### config.mk
export PLATFORM = ihp-sg13g2
export DESIGN_NAME = nco_sweep_ctrl
export DESIGN_NICKNAME = d
export VERILOG_FILES = /design/src/rtl/nco_sweep_ctrl.sv
export SDC_FILE = /design/constraint.sdc
export NUM_CORES = 1
export LEC_CHECK = 0
export BUFFER_PORTS_ARGS = -buffer_cell sg13g2_buf_2
export CORE_UTILIZATION = 51
export CTS_BUF_LIST = sg13g2_buf_4
export DETAILED_ROUTE_END_ITERATION = 6
export PLACE_DENSITY = 0.73
export SYNTH_ARGS = -nofsm -noshare
export SYNTH_HDL_FRONTEND = slang
export SYNTH_SLANG_ARGS = --single-unit
### constraint.sdc
create_clock -name ipClk -period 4.61 [get_ports ipClk]
set_clock_uncertainty 0.15 [all_clocks]
set_input_delay 0.922 -clock ipClk [delete_from_list [all_inputs] [get_ports ipClk]]
set_output_delay 0.922 -clock ipClk [all_outputs]
set_load 0.02 [all_outputs]
### src/rtl/nco_sweep_ctrl.sv
// Stepped-frequency sweep sequencer for the NCO frequency-control word.
// Latches a sweep configuration on start and walks IDLE -> PRIME -> DWELL -> DONE.
module nco_sweep_ctrl #(
    parameter int DWELL_WIDTH = 16,
    parameter int COUNT_WIDTH = 16
) (
    input  logic                   ipClk,
    input  logic                   ipReset,
    input  logic                   ipStart,
    input  logic                   ipAbort,
    input  logic [31:0]            ipStartFreq,
    input  logic [31:0]            ipStepFreq,
    input  logic [COUNT_WIDTH-1:0] ipNumSteps,
    input  logic [DWELL_WIDTH-1:0] ipDwell,
    input  logic                   ipContinuous,
    output logic [31:0]            opFrequency,
    output logic                   opNcoReset,
    output logic                   opBusy,
    output logic                   opStepStrobe,
    output logic                   opDone,
    output logic [1:0]             opState
);

    localparam logic [1:0] IDLE  = 2'd0;
    localparam logic [1:0] PRIME = 2'd1;
    localparam logic [1:0] DWELL = 2'd2;
    localparam logic [1:0] DONE  = 2'd3;

    logic [1:0]             state;
    logic [31:0]            start_word;
    logic [31:0]            step_word;
    logic [COUNT_WIDTH-1:0] num_steps;
    logic [DWELL_WIDTH-1:0] dwell_len;
    logic                   continuous;
    logic [COUNT_WIDTH-1:0] step_idx;
    logic [DWELL_WIDTH-1:0] dwell_cnt;
    logic                   last_step;
    logic                   dwell_expired;

    assign opState       = state;
    assign last_step     = (step_idx == num_steps - COUNT_WIDTH'(1));
    assign dwell_expired = (dwell_cnt == DWELL_WIDTH'(1));

    always_ff @(posedge ipClk or posedge ipReset) begin
        if (ipReset) begin
            state        <= IDLE;
            start_word   <= '0;
            step_word    <= '0;
            num_steps    <= '0;
            dwell_len    <= '0;
            continuous   <= 1'b0;
            step_idx     <= '0;
            dwell_cnt    <= '0;
            opFrequency  <= '0;
            opNcoReset   <= 1'b1;
            opBusy       <= 1'b0;
            opStepStrobe <= 1'b0;
            opDone       <= 1'b0;
        end else begin
            opStepStrobe <= 1'b0;
            opDone       <= 1'b0;
            case (state)
                IDLE: begin
                    opNcoReset  <= 1'b1;
                    opFrequency <= '0;
                    opBusy      <= 1'b0;
                    if (ipStart) begin
                        start_word <= ipStartFreq;
                        step_word  <= ipStepFreq;
                        num_steps  <= ipNumSteps;
                        dwell_len  <= (ipDwell == '0) ? DWELL_WIDTH'(1) : ipDwell;
                        continuous <= ipContinuous;
                        if (ipNumSteps == '0) begin
                            state  <= DONE;
                            opDone <= 1'b1;
                        end else begin
                            state       <= PRIME;
                            opFrequency <= ipStartFreq;
                            opBusy      <= 1'b1;
                        end
                    end
                end
                PRIME: begin
                    if (ipAbort) begin
                        state       <= IDLE;
                        opFrequency <= '0;
                        opNcoReset  <= 1'b1;
                        opBusy      <= 1'b0;
                    end else begin
                        state      <= DWELL;
                        opNcoReset <= 1'b0;
                        step_idx   <= '0;
                        dwell_cnt  <= dwell_len;
                    end
                end
                DWELL: begin
                    // Abort outranks both a step and a completion on the same cycle.
                    if (ipAbort) begin
                        state       <= IDLE;
                        opFrequency <= '0;
                        opNcoReset  <= 1'b1;
                        opBusy      <= 1'b0;
                    end else if (!dwell_expired) begin
                        dwell_cnt <= dwell_cnt - DWELL_WIDTH'(1);
                    end else if (!last_step) begin
                        opFrequency  <= opFrequency + step_word;
                        step_idx     <= step_idx + COUNT_WIDTH'(1);
                        dwell_cnt    <= dwell_len;
                        opStepStrobe <= 1'b1;
                    end else if (continuous) begin
                        // Phase-continuous wrap: the NCO is not reset between passes.
                        opFrequency  <= start_word;
                        step_idx     <= '0;
                        dwell_cnt    <= dwell_len;
                        opStepStrobe <= 1'b1;
                    end else begin
                        state       <= DONE;
                        opDone      <= 1'b1;
                        opBusy      <= 1'b0;
                        opNcoReset  <= 1'b1;
                        opFrequency <= '0;
                    end
                end
                DONE: begin
                    state       <= IDLE;
                    opFrequency <= '0;
                    opNcoReset  <= 1'b1;
                    opBusy      <= 1'b0;
                end
                default: begin
                    state <= IDLE;
                end
            endcase
        end
    end

endmodule

# Yosys cells after proc, flatten, opt, wreduce, memory -nomap -nowiden
# Index checks and enable logic that the tools add are counted.
totals:
  out_inout_bits: 38
  in_bits: 101
  elab_cells: 99
  ff_bits: 167
  rom_bits: 0
  ram_bits: 0
  memories: 0
  latchBits: 0
classes:
  n_eq_ne: 15
  div: 0
  n_addsub: 4
  magnitude_cmp: 0
  multipliers: 0
  shifts: 0
  n_reduce_logical: 12
  bitwise_logic: 0
  n_mux: 55
op_table:
  columns: ["cell", "count"]
  rows:
  - ["two-way mux 32 bit", 7]
  - ["two-way mux 16 bit", 11]
  - ["case mux 32 bit (4 select lines)", 1]
  - ["case mux 16 bit (2 select lines)", 2]
  - ["adder 32 bit", 1]
  - ["zero test 16 bit", 2]
  - ["subtractor 16 x 1 -> 16 bit, second input constant", 2]
  - ["two-way mux 1 bit", 23]
  - ["adder 16 x 1 -> 16 bit, second input constant", 1]
  - ["== test 16 x 1 -> 1 bit, second input constant", 1]
  - ["== test 16 bit", 1]
  - ["two-way mux 2 bit", 7]
  - ["inequality test 3 bit, second input constant", 4]
  - ["AND reduction 4 bit", 3]
  - ["inequality test 2 bit, second input constant", 5]
  - ["case mux 2 bit (4 select lines)", 1]
  - ["AND reduction 5 bit", 1]
  - ["== test 2 bit, second input constant", 2]
  - ["inequality test 4 bit, second input constant", 1]
  - ["case mux 1 bit (4 select lines)", 1]
  - ["AND reduction 2 bit", 2]
  - ["case mux 1 bit (3 select lines)", 1]
  - ["AND reduction 3 bit", 1]
  - ["== test 2 x 1 -> 1 bit, second input constant", 1]
  - ["other kinds (4)", 4]

# Longest topological paths before layout
# Gate-level depths: netlist of the first run.
logic_depth:
  ltp_word: 6
  ltp_mapped: 16
  mapped_depth_nobuf: 12

# Worst setup path after synthesis of the first run
# OpenSTA, ideal clock, no wires.
synth_timing:
  kind: "register -> register"
  from: "register num_steps[2]"
  to: "register step_idx[4]"
  required_time_ns: 4.333
  n_path_buf: 4
  arrival_time_ns: 2.043
  stages_incl_launch_ff: 17
  path_slack_ns: 2.290
  path_cell_list: "dfrbpq_1 > or4_1 > buf_4 > nor4_2 > and4_1 > a21oi_1 > nor4_2 > nor4_2 > buf_4 > nor2b_2 > nand3b_1 > a21o_1 > buf_4 > nor2_2 > buf_8 > nand2_1 > o21ai_1"
synth_between:
  elab_chain_len: 6
synth_rtl:
  columns: ["element", "line_no", "rtl"]
  rows:
  - ["from (decl)", "32", "logic [COUNT_WIDTH-1:0] num_steps;"]
  - ["from (signal assigned)", "70", "num_steps <= ipNumSteps;"]
  - ["subtractor 16 x 1 -> 16 bit *", "41", "assign last_step = (step_idx == num_steps - COUNT_WIDTH'(1));"]
  - ["== test 16 bit *", "41", null]
  - ["two-way mux 16 bit", "105", "end else if (!last_step) begin"]
  - ["two-way mux 16 bit", "103", "end else if (!dwell_expired) begin"]
  - ["two-way mux 16 bit", "98", "if (ipAbort) begin"]
  - ["case mux 16 bit (2 select lines)", "62", "case (state)"]
  - ["to (signal assigned)", "107", "step_idx <= step_idx + COUNT_WIDTH'(1);"]
  - ["to (decl)", "35", "logic [COUNT_WIDTH-1:0] step_idx;"]
# Every way passes the cells marked *; elsewhere a longest branch is shown, timed or not. The select of a mux whose other input is x is not followed.
# A chain may end at the register's enable or synchronous reset.

# Worst setup path in the final report of the first run
layout_timing:
  from: "register num_steps[1]"
  to: "register opFrequency[13]"
layout_between:
  elab_chain_len: 6
layout_rtl:
  columns: ["element", "line_no", "rtl"]
  rows:
  - ["subtractor 16 x 1 -> 16 bit", "41", null]
  - ["== test 16 bit", "41", null]
  - ["two-way mux 32 bit", "105", null]
  - ["two-way mux 32 bit", "103", null]
  - ["two-way mux 32 bit", "98", null]
  - ["case mux 32 bit (4 select lines)", "62", null]
  - ["to (signal assigned)", "78", "opFrequency <= ipStartFreq;"]
  - ["to (signal assigned)", "106", "opFrequency <= opFrequency + step_word;"]
  - ["to (signal assigned)", "112", "opFrequency <= start_word;"]
  - ["to (decl)", "16", "output logic [31:0] opFrequency,"]
# No other way between the ends. The select of a mux whose other input is x is not followed.

==> results of run 1 <==
[area by class of cell]
cell class	instances	share of cell area, %
inverters	33	0.9221
clock inverters	7	0.1956
clock buffers	49	3.651
flip-flops and latches	167	42.00
multi-input cells	783	43.53
repair buffers	226	9.706
[cell usage after synthesis, drive strengths merged, types with 6 or more instances]
library cell / count
and2: 21
nand3: 45
xor2: 16
xnor2: 51
dfrbpq: 167
nor2: 75
a21o: 12
a21oi: 40
or2: 14
nand3b: 6
nand2b: 17
nor4: 28
and4: 6
mux2: 94
nand2: 83
a22oi: 54
nor2b: 18
o21ai: 152
a221oi: 13
inv: 33
buf: 81
nor3: 18
nand4: 7
[cell usage in the layout (no fill, tap or decap)]
master / count
nor3_1: 17
nor2_2: 2
nor2_1: 73
mux2_1: 94
buf_1: 88
and4_1: 6
a22oi_1: 54
nand4_1: 7
nor2b_1: 17
xor2_1: 16
or2_1: 14
nand2b_1: 17
a21oi_1: 40
nor4_2: 4
a21o_1: 12
nand3_1: 45
nor2b_2: 1
and2_1: 21
nor4_1: 24
and3_1: 5
or4_1: 3
buf_2: 138
inv_1: 40
xnor2_1: 51
buf_4: 49
o21ai_1: 152
nand3b_1: 6
dfrbpq_1: 167
a221oi_1: 13
nand2_1: 83
or3_1: 5
nor3_2: 1
[registers in the layout, indices dropped and copies added, names as in the netlist]
register	count
continuous	1
opBusy	1
opStepStrobe	1
start_word	32
step_idx	16
opFrequency	32
opDone	1
num_steps	16
opState	2
dwell_len	16
dwell_cnt	16
step_word	32
opNcoReset	1
[logic make-up (layout without fill, tap and decap cells)]
group	count (synthesis)	count (layout)
muxes	94	94
DFF	167	167
and+or+nand+nor	351	351
buffers and inverters	114	315
AOI/OAI and AO/OA	271	271
xor gates and xnor gates	67	67
[power groups by stage]
stage | registers (uW) | logic (uW) | clock network, uW
after CTS | 3270 | 2220 | 761
after global placement | 3270 | 2170 | 0
after global routing | 3330 | 2450 | 823
final | 3260 | 2220 | 753
after floorplan | 3200 | 1740 | 0
after detailed placement | 3280 | 2200 | 0
[layer usage]
metal	vias to the layer above	wire, um	GRT usage, %
Metal1	4284	-	-
Metal2	3749	17920	22.94
Metal3	178	16390	16.12
Metal4	0	930	0
Metal5	-	0	0
[worst min-delay path, delay by kind of cell (launching register included)]
kind | cells | cell delay [ns]
compound gates | 2 | 0.09
flops | 1 | 0.19
[metrics by stage]
| step | util (%) | power [uW] | instance area [um^2] |
|---|---|---|---|
| after global routing | 58.10 | 6610 | 19480 |
| after floorplan | - | 4936 | 17530 |
| after detailed placement | 55.86 | 5487 | 18730 |
| final | 58.10 | 6241 | 19480 |
| after global placement | 55.86 | 5435 | 18730 |
| after CTS | 58.10 | 6242 | 19480 |
[worst paths after layout]
| path | slack [ns] | to |
|---|---|---|
| max | 1.43 | opFrequency[13]$_DFFE_PP0P_ |
| min | 0.16 | dwell_cnt[15]$_DFFE_PP0P_ |
| max reg2reg | 1.43 | opFrequency[13]$_DFFE_PP0P_ |
| min reg2reg | 0.16 | dwell_cnt[15]$_DFFE_PP0P_ |
| max in group asynchronous | 2.54 | num_steps[14]$_DFFE_PP0P_ |
| min in group asynchronous | 0.68 | step_word[29]$_DFFE_PP0P_ |
==> results.rst, run 1 <==
.. list-table::
   :header-rows: 1

   * - Metric
     - Value
   * - Post-synthesis sequential area ratio
     - 46.67%
   * - Total number of placement rows
     - 48
   * - Pre-CTS setup slack
     - 1.454 ns
   * - Routed WL per cell
     - 27.86 um
   * - Critical Path Start Type
     - flip-flop
   * - Proportion of layout cells with a drive suffix above 1
     - 15.42%
   * - Area used by sequential logic in the layout
     - 0.008181 mm^2
   * - Wire length of the first global-routing pass
     - 54,780 um
   * - Flop and latch count out of synthesis
     - 167
   * - Count of placed standard cells in the final layout, fillers left out
     - 1,265
   * - Number of distinct library cells after synthesis
     - 33
   * - Area share of xor/xnor cells in the synthesized design
     - 5.548%
   * - # hold bufs at CTS
     - 0
   * - Cells after synthesis
     - 1,064
   * - Total power divided by cell area
     - 320.4 mW/mm^2
   * - Power share of the combinational group
     - 35.6%
   * - Count of clock tree sinks
     - 167
   * - Run status
     - finished with violations
   * - Clock Path Buffers
     - 3
   * - Layout overhead on the synthesized area
     - 11.10%
   * - Overflow left after global routing
     - 0
   * - Die Width
     - 220.4 um
   * - Transition time at the pin with the least slew margin
     - 0.4492 ns
   * - FMAX
     - 314.2 MHz
   * - Required time reported for the critical path endpoint
     - 4.73 ns
   * - Routability congestion estimate from global placement
     - 0.5354
   * - Buffer type at the clock tree root
     - buf_4
   * - Most used flip-flop cell after synthesis
     - dfrbpq_1
   * - Final-stage net count
     - 1,361
   * - Share of synthesized cell area in and, or, nand and nor gates
     - 17.85%
   * - Headroom to the max-slew limit
     - 82.09%
   * - Share of synthesized area spent on multiplexers
     - 9.729%
   * - Initial antenna violation count
     - 0
   * - Die area
     - 0.04858 mm^2
   * - Core ar.
     - 0.03353 mm^2
   * - First DRT Iteration DRCs
     - 509
   * - Total track usage
     - 9.604%
   * - Instance count after placement with tap cells included
     - 1,209
   * - Setup total negative slack
     - 0 ns
   * - Via count of the first global-routing pass
     - 8,368
   * - Violated checks
     - max-fanout violations
   * - Number of tap instances
     - 0
   * - Most common cell type on the critical path
     - buf_1
   * - Die height
     - 220.4 um
   * - Effective utilization at floorplan
     - 52.29%
   * - Crit path cell chain
     - or4_1, nor4_2, nand4_1, nor4_1, nor4_2, nor4_2, buf_1, buf_1, buf_1, buf_1, nand3_1, o21ai_1, a22oi_1, o21ai_1
   * - CP arrival
     - 3.30 ns
   * - H-tree Lvls
     - 5
   * - Diode insertion count for antenna repair
     - 0
   * - Post-route DRC violation count
     - 0
   * - Vias after detailed routing
     - 8,211
   * - Part of the total power dissipated in sequential elements
     - 52.3%
   * - Complex-gate fraction of the synthesized area
     - 15.22%
   * - Final Hold Vio Count
     - 0
   * - Worst min-delay path startpoint
     - dwell_cnt[15]$_DFFE_PP0P_
   * - Net switching power
     - 1962 uW
   * - Multi-input logic area
     - 0.008479 mm^2
   * - Cell family with the largest share of critical-path delay
     - simple AND/OR/NAND/NOR gates
   * - Worst Path Buf+Inv
     - 4
   * - Worst hold path type
     - reg -> reg
   * - Setup repair after global routing missed its margin
     - false
   * - Number of cells on the critical path
     - 14
   * - Timing startpoint of the critical path
     - num_steps[1]$_DFFE_PP0P_
   * - Max Fanout on Critical Path
     - 8
   * - Clock latency reported for the late side of the worst-skew pair
     - 0.40 ns
   * - Min cycle time layout
     - 3.183 ns
   * - Portion of synthesized cell area occupied by the leading cell type
     - 46.67%
   * - Max-fanout violation count
     - 1
   * - Mean instance size in the synthesized netlist
     - 16.48 um^2
   * - Clock Pin Slew Worst Setup and Hold Paths
     - 0.04 ns
   * - Final setup violation count
     - 0
   * - Clock tree from TritonCTS
     - done
   * - Worst Hold Slack
     - 0.1626 ns
   * - Final Routed Wirelength
     - 35,250 um
   * - Pin count of the biggest net entering global routing
     - 17
   * - Switching power as a share of total power
     - 31.44%
   * - DR vias/cell
     - 6.491
   * - Detailed Place HPWL
     - 27,690 um
   * - Layout fillers
     - 1,841
   * - Final Max Tran Viols
     - 0
   * - Resize count post-CTS
     - 0
   * - Worst Setup End Kind
     - flip-flop
   * - Post-layout worst setup margin
     - 1.427 ns
   * - Max-capacitance violation count
     - 0
   * - Number of warnings reported in the yosys synthesis log
     - 1
   * - Category of the most critical setup path
     - reg -> reg
   * - Post-synth net total
     - 1,165
   * - Dominant cell type by area after synthesis
     - dfrbpq_1
   * - Pre-Repair DR Iteration Count
     - 5
   * - Antenna violation net count after detailed routing
     - 0
   * - Fin crit share
     - 69.04%
   * - Standard cell with the maximum stage delay on the critical path
     - nor4_2
   * - Largest voltage drop on the vdd net
     - 9648 uV
   * - Int Power
     - 4278 uW
   * - Reg-to-reg critical path startpoint
     - num_steps[1]$_DFFE_PP0P_
   * - Setup Buffers After CTS
     - 0
   * - Main area contributors after synthesis
     - dfrbpq_1, mux2_1, o21ai_1, xnor2_1, nand2_1
   * - Total I/O pin count
     - 139
   * - Clock buffers created by TritonCTS
     - 49
   * - Crit-path max cell delay
     - 0.37 ns
   * - Cell leakage power
     - 0.9721 uW
   * - Register-to-Register Path Depth
     - 14
   * - Main combinational cell family by area after synthesis
     - simple AND/OR/NAND/NOR gates
   * - Min-Delay Path Depth
     - 2
   * - Quantity of I/O buffers inserted on ports
     - 138
   * - Synthesized area
     - 0.01753 mm^2
   * - Clock power frac
     - 12.1%
Note: power is estimated with default switching activity, not from simulation.
==> inputs of run 2 (changes only) <==
==> constraint.sdc (replaced) <==
create_clock -name ipClk -period 3.09 [get_ports ipClk]
set_clock_uncertainty 0.15 [all_clocks]
set_input_delay 0.618 -clock ipClk [delete_from_list [all_inputs] [get_ports ipClk]]
set_output_delay 0.618 -clock ipClk [all_outputs]
set_load 0.02 [all_outputs]
==> run 2 against run 1 <==
- the run still ends with max-fanout violations unresolved
- largest power group unchanged
- non-clock buffer count is 11 higher
- setup slack worse by 1.2 ns
- die area stayed put
- highest routed layer is now Metal5
- largest cell class unchanged
- utilization is 0.32 points higher
- cell count is 0.87% higher
- critical endpoint is now opFrequency[20]$_DFFE_PP0P_
- cell area is 0.55% higher
==> results.rst, run 2 (synthesis results as in run 1) <==
.. list-table::
   :header-rows: 1

   * - Metric
     - Value
   * - Run status
     - finished with violations
   * - Violated checks
     - max-fanout violations
   * - Antenna violation net count after detailed routing
     - 0 (unchanged)
   * - Worst Setup End Kind
     - flip-flop
   * - Die Width
     - 220.4 um (unchanged)
   * - Final setup violation count
     - 0 (unchanged)
   * - Cell leakage power
     - 0.9661 uW (-0.61%)
   * - Required time reported for the critical path endpoint
     - 3.20 ns (-1.53 ns)
   * - Worst min-delay path startpoint
     - dwell_cnt[5]$_DFFE_PP0P_
   * - Min cycle time layout
     - 2.853 ns (-0.3291 ns)
   * - Routability congestion estimate from global placement
     - 0.5388 (+0.64%)
   * - R2r endpoint
     - opFrequency[20]$_DFFE_PP0P_
   * - Crit path cell chain
     - or4_1, nor4_2, buf_2, buf_1, mux2_1, a22oi_1, or4_1, nor4_2, buf_1, buf_1, buf_1, buf_1, nand3_1, o21ai_1, a22oi_1, o21ai_1
   * - Clock Pin Slew Worst Setup and Hold Paths
     - 0.05 ns (about the same)
   * - Count of clock tree sinks
     - 167 (unchanged)
   * - Critical Path Start Type
     - flip-flop
   * - Pre-Repair DR Iteration Count
     - 4 (-1)
   * - Cell area after placement
     - 0.01877 mm^2 (+0.23%)
   * - Total number of placement rows
     - 48 (unchanged)
   * - Total power divided by cell area
     - 478.5 mW/mm^2 (+49%)
   * - Initial antenna violation count
     - 0 (unchanged)
   * - Quantity of I/O buffers inserted on ports
     - 138 (unchanged)
   * - Buffer type at the clock tree root
     - buf_4
   * - Final Max Tran Viols
     - 0 (unchanged)
   * - Leading cell type in the layout, fill and taps excluded
     - dfrbpq_1
   * - Fin crit share
     - 92.34% (+23 points)
   * - Proportion of layout cells with a drive suffix above 1
     - 16.07% (+0.65 points)
   * - CP arrival
     - 2.97 ns (-0.33 ns)
   * - Category of the most critical setup path
     - reg -> reg
   * - Number of tap instances
     - 0 (unchanged)
   * - Max-capacitance violation count
     - 0 (unchanged)
   * - Hold Crit Endpoint
     - dwell_cnt[5]$_DFFE_PP0P_
   * - Pin count of the biggest net entering global routing
     - 17 (unchanged)
   * - FMAX
     - 350.5 MHz (+12%)
   * - Cell family with the largest share of critical-path delay
     - buffers and inverters
   * - Max Fanout on Critical Path
     - 8 (unchanged)
   * - Via count of the first global-routing pass
     - 8,449 (+0.97%)
   * - Wire length of the first global-routing pass
     - 55,910 um (+2.1%)
   * - Routed WL per cell
     - 27.95 um (+0.32%)
   * - Core ar.
     - 0.03353 mm^2 (unchanged)
   * - Worst Hold Slack
     - 0.1644 ns (+0.001864 ns)
   * - Post-route DRC violation count
     - 0 (unchanged)
   * - Crit-path max cell delay
     - 0.29 ns (-0.08 ns)
   * - Final Hold Vio Count
     - 0 (unchanged)
   * - Reg-to-reg critical path startpoint
     - num_steps[2]$_DFFE_PP0P_
   * - Final Routed Wirelength
     - 35,670 um (+1.2%)
   * - Die height
     - 220.4 um (unchanged)
   * - Clock buffers created by TritonCTS
     - 49 (unchanged)
   * - Max-fanout violation count
     - 1 (unchanged)
   * - Effective utilization at floorplan
     - 52.29% (unchanged)
   * - Die area
     - 0.04858 mm^2 (unchanged)
   * - Clock latency reported for the late side of the worst-skew pair
     - 0.40 ns (about the same)
   * - Transition time at the pin with the least slew margin
     - 0.3374 ns (-0.1118 ns)
   * - Final-stage net count
     - 1,372 (+0.81%)
   * - Detailed Place HPWL
     - 27,900 um (+0.77%)
   * - Clock tree from TritonCTS
     - done
   * - Fin util
     - 58.41% (+0.32 points)
   * - Worst hold path type
     - reg -> reg
   * - Diode insertion count for antenna repair
     - 0 (unchanged)
   * - Slack of the worst reg-to-reg path
     - 0.24 ns (-1.19 ns)
   * - Headroom to the max-slew limit
     - 86.54% (+4.5 points)
   * - Layout fillers
     - 1,835 (-0.33%)
   * - Clock Path Buffers
     - 3 (unchanged)
   * - Standard cell with the maximum stage delay on the critical path
     - or4_1
   * - Most common cell type on the critical path
     - buf_1
   * - Vias after detailed routing
     - 8,373 (+2.0%)
   * - H-tree Lvls
     - 5 (unchanged)
   * - First DRT Iteration DRCs
     - 391 (-23%)
   * - Cell area after layout
     - 0.01959 mm^2 (+0.55%)
   * - Overflow left after global routing
     - 0 (unchanged)
   * - Min-Delay Path Depth
     - 2 (unchanged)
   * - Total I/O pin count
     - 139 (unchanged)
   * - Layout overhead on the synthesized area
     - 11.71%
   * - Most used cells in the layout excluding fill and tap cells
     - dfrbpq_1, o21ai_1, buf_2
   * - Largest voltage drop on the vdd net
     - 36,040 uV (+270%)
   * - Register-to-Register Path Depth
     - 16 (+2)
   * - Worst Path Buf+Inv
     - 6 (+2)
   * - Regs by FF count
     - opFrequency x32, start_word x32, step_word x32
   * - DR vias/cell
     - 6.562 (+1.1%)
   * - Total track usage
     - 9.728% (+0.12 points)
   * - # hold bufs at CTS
     - 0 (unchanged)
==> run 2: tightest hold or removal path, stage by stage, from the launching register on <==
cell and delay [ns]:
dfrbpq_1 0.19, o21ai_1 0.05, o21ai_1 0.04
==> run 2: power by group <==
group	internal [uW]	total, uW	switching (uW)
sequential	4230	4880	652
combinational	1590	3360	1770
clock	586	1130	543
==> run 2: per-layer routing <==
metal	track usage, %	vias up	routed length [um]
Metal5	0	-	5
Metal4	0	2	945
Metal3	16.17	180	16530
Metal2	23.43	3875	18180
Metal1	-	4316	-
==> run 2: per-stage QoR <==
stage	instances	worst slack, ns	power [uW]	setup TNS [ns]
floorplan	1064	0.6680	7345	0
global placement	1213	0.3539	8110	0
detailed placement	1213	0.2199	8209	0
CTS	1269	0.2020	9344	0
global route	1276	-0.009542	9925	-0.009542
finish	1276	0.2366	9371	0
==> run 2: cell type report <==
cell class / count / area (um^2) / share of cell area, %
inverters: 33 / 181.4 / 0.9264
multi-input cells: 783 / 8490 / 43.34
clock inverters: 7 / 38.10 / 0.1945
repair buffers: 237 / 1985 / 10.13
flip-flops and latches: 167 / 8181 / 41.77
clock buffers: 49 / 711.2 / 3.631
==> run 2: worst max-delay path by stage <==
stage / from / endpoint / slack [ns] / cells past startpoint
after CTS: num_steps[1]$_DFFE_PP0P_ / opFrequency[20]$_DFFE_PP0P_ / 0.20 / 14
after global routing: num_steps[1]$_DFFE_PP0P_ / opFrequency[21]$_DFFE_PP0P_ / -0.01 / 15
after detailed placement: num_steps[2]$_DFFE_PP0P_ / opFrequency[20]$_DFFE_PP0P_ / 0.22 / 14
final: num_steps[2]$_DFFE_PP0P_ / opFrequency[20]$_DFFE_PP0P_ / 0.24 / 16
after global placement: num_steps[1]$_DFFE_PP0P_ / opFrequency[22]$_DFFE_PP0P_ / 0.35 / 14
after floorplan: ipReset / continuous$_DFFE_PP0P_ / 0.67 / 1
==> run 2: what timing repair did <==
| item | in CTS | in global routing |
|---|---|---|
| setup buffers | 0 | 7 |
| hold endpoints to repair | 0 | 0 |
| endpoints found under the setup margin | 0 | 7 |
| resized for setup | 0 | 1 |
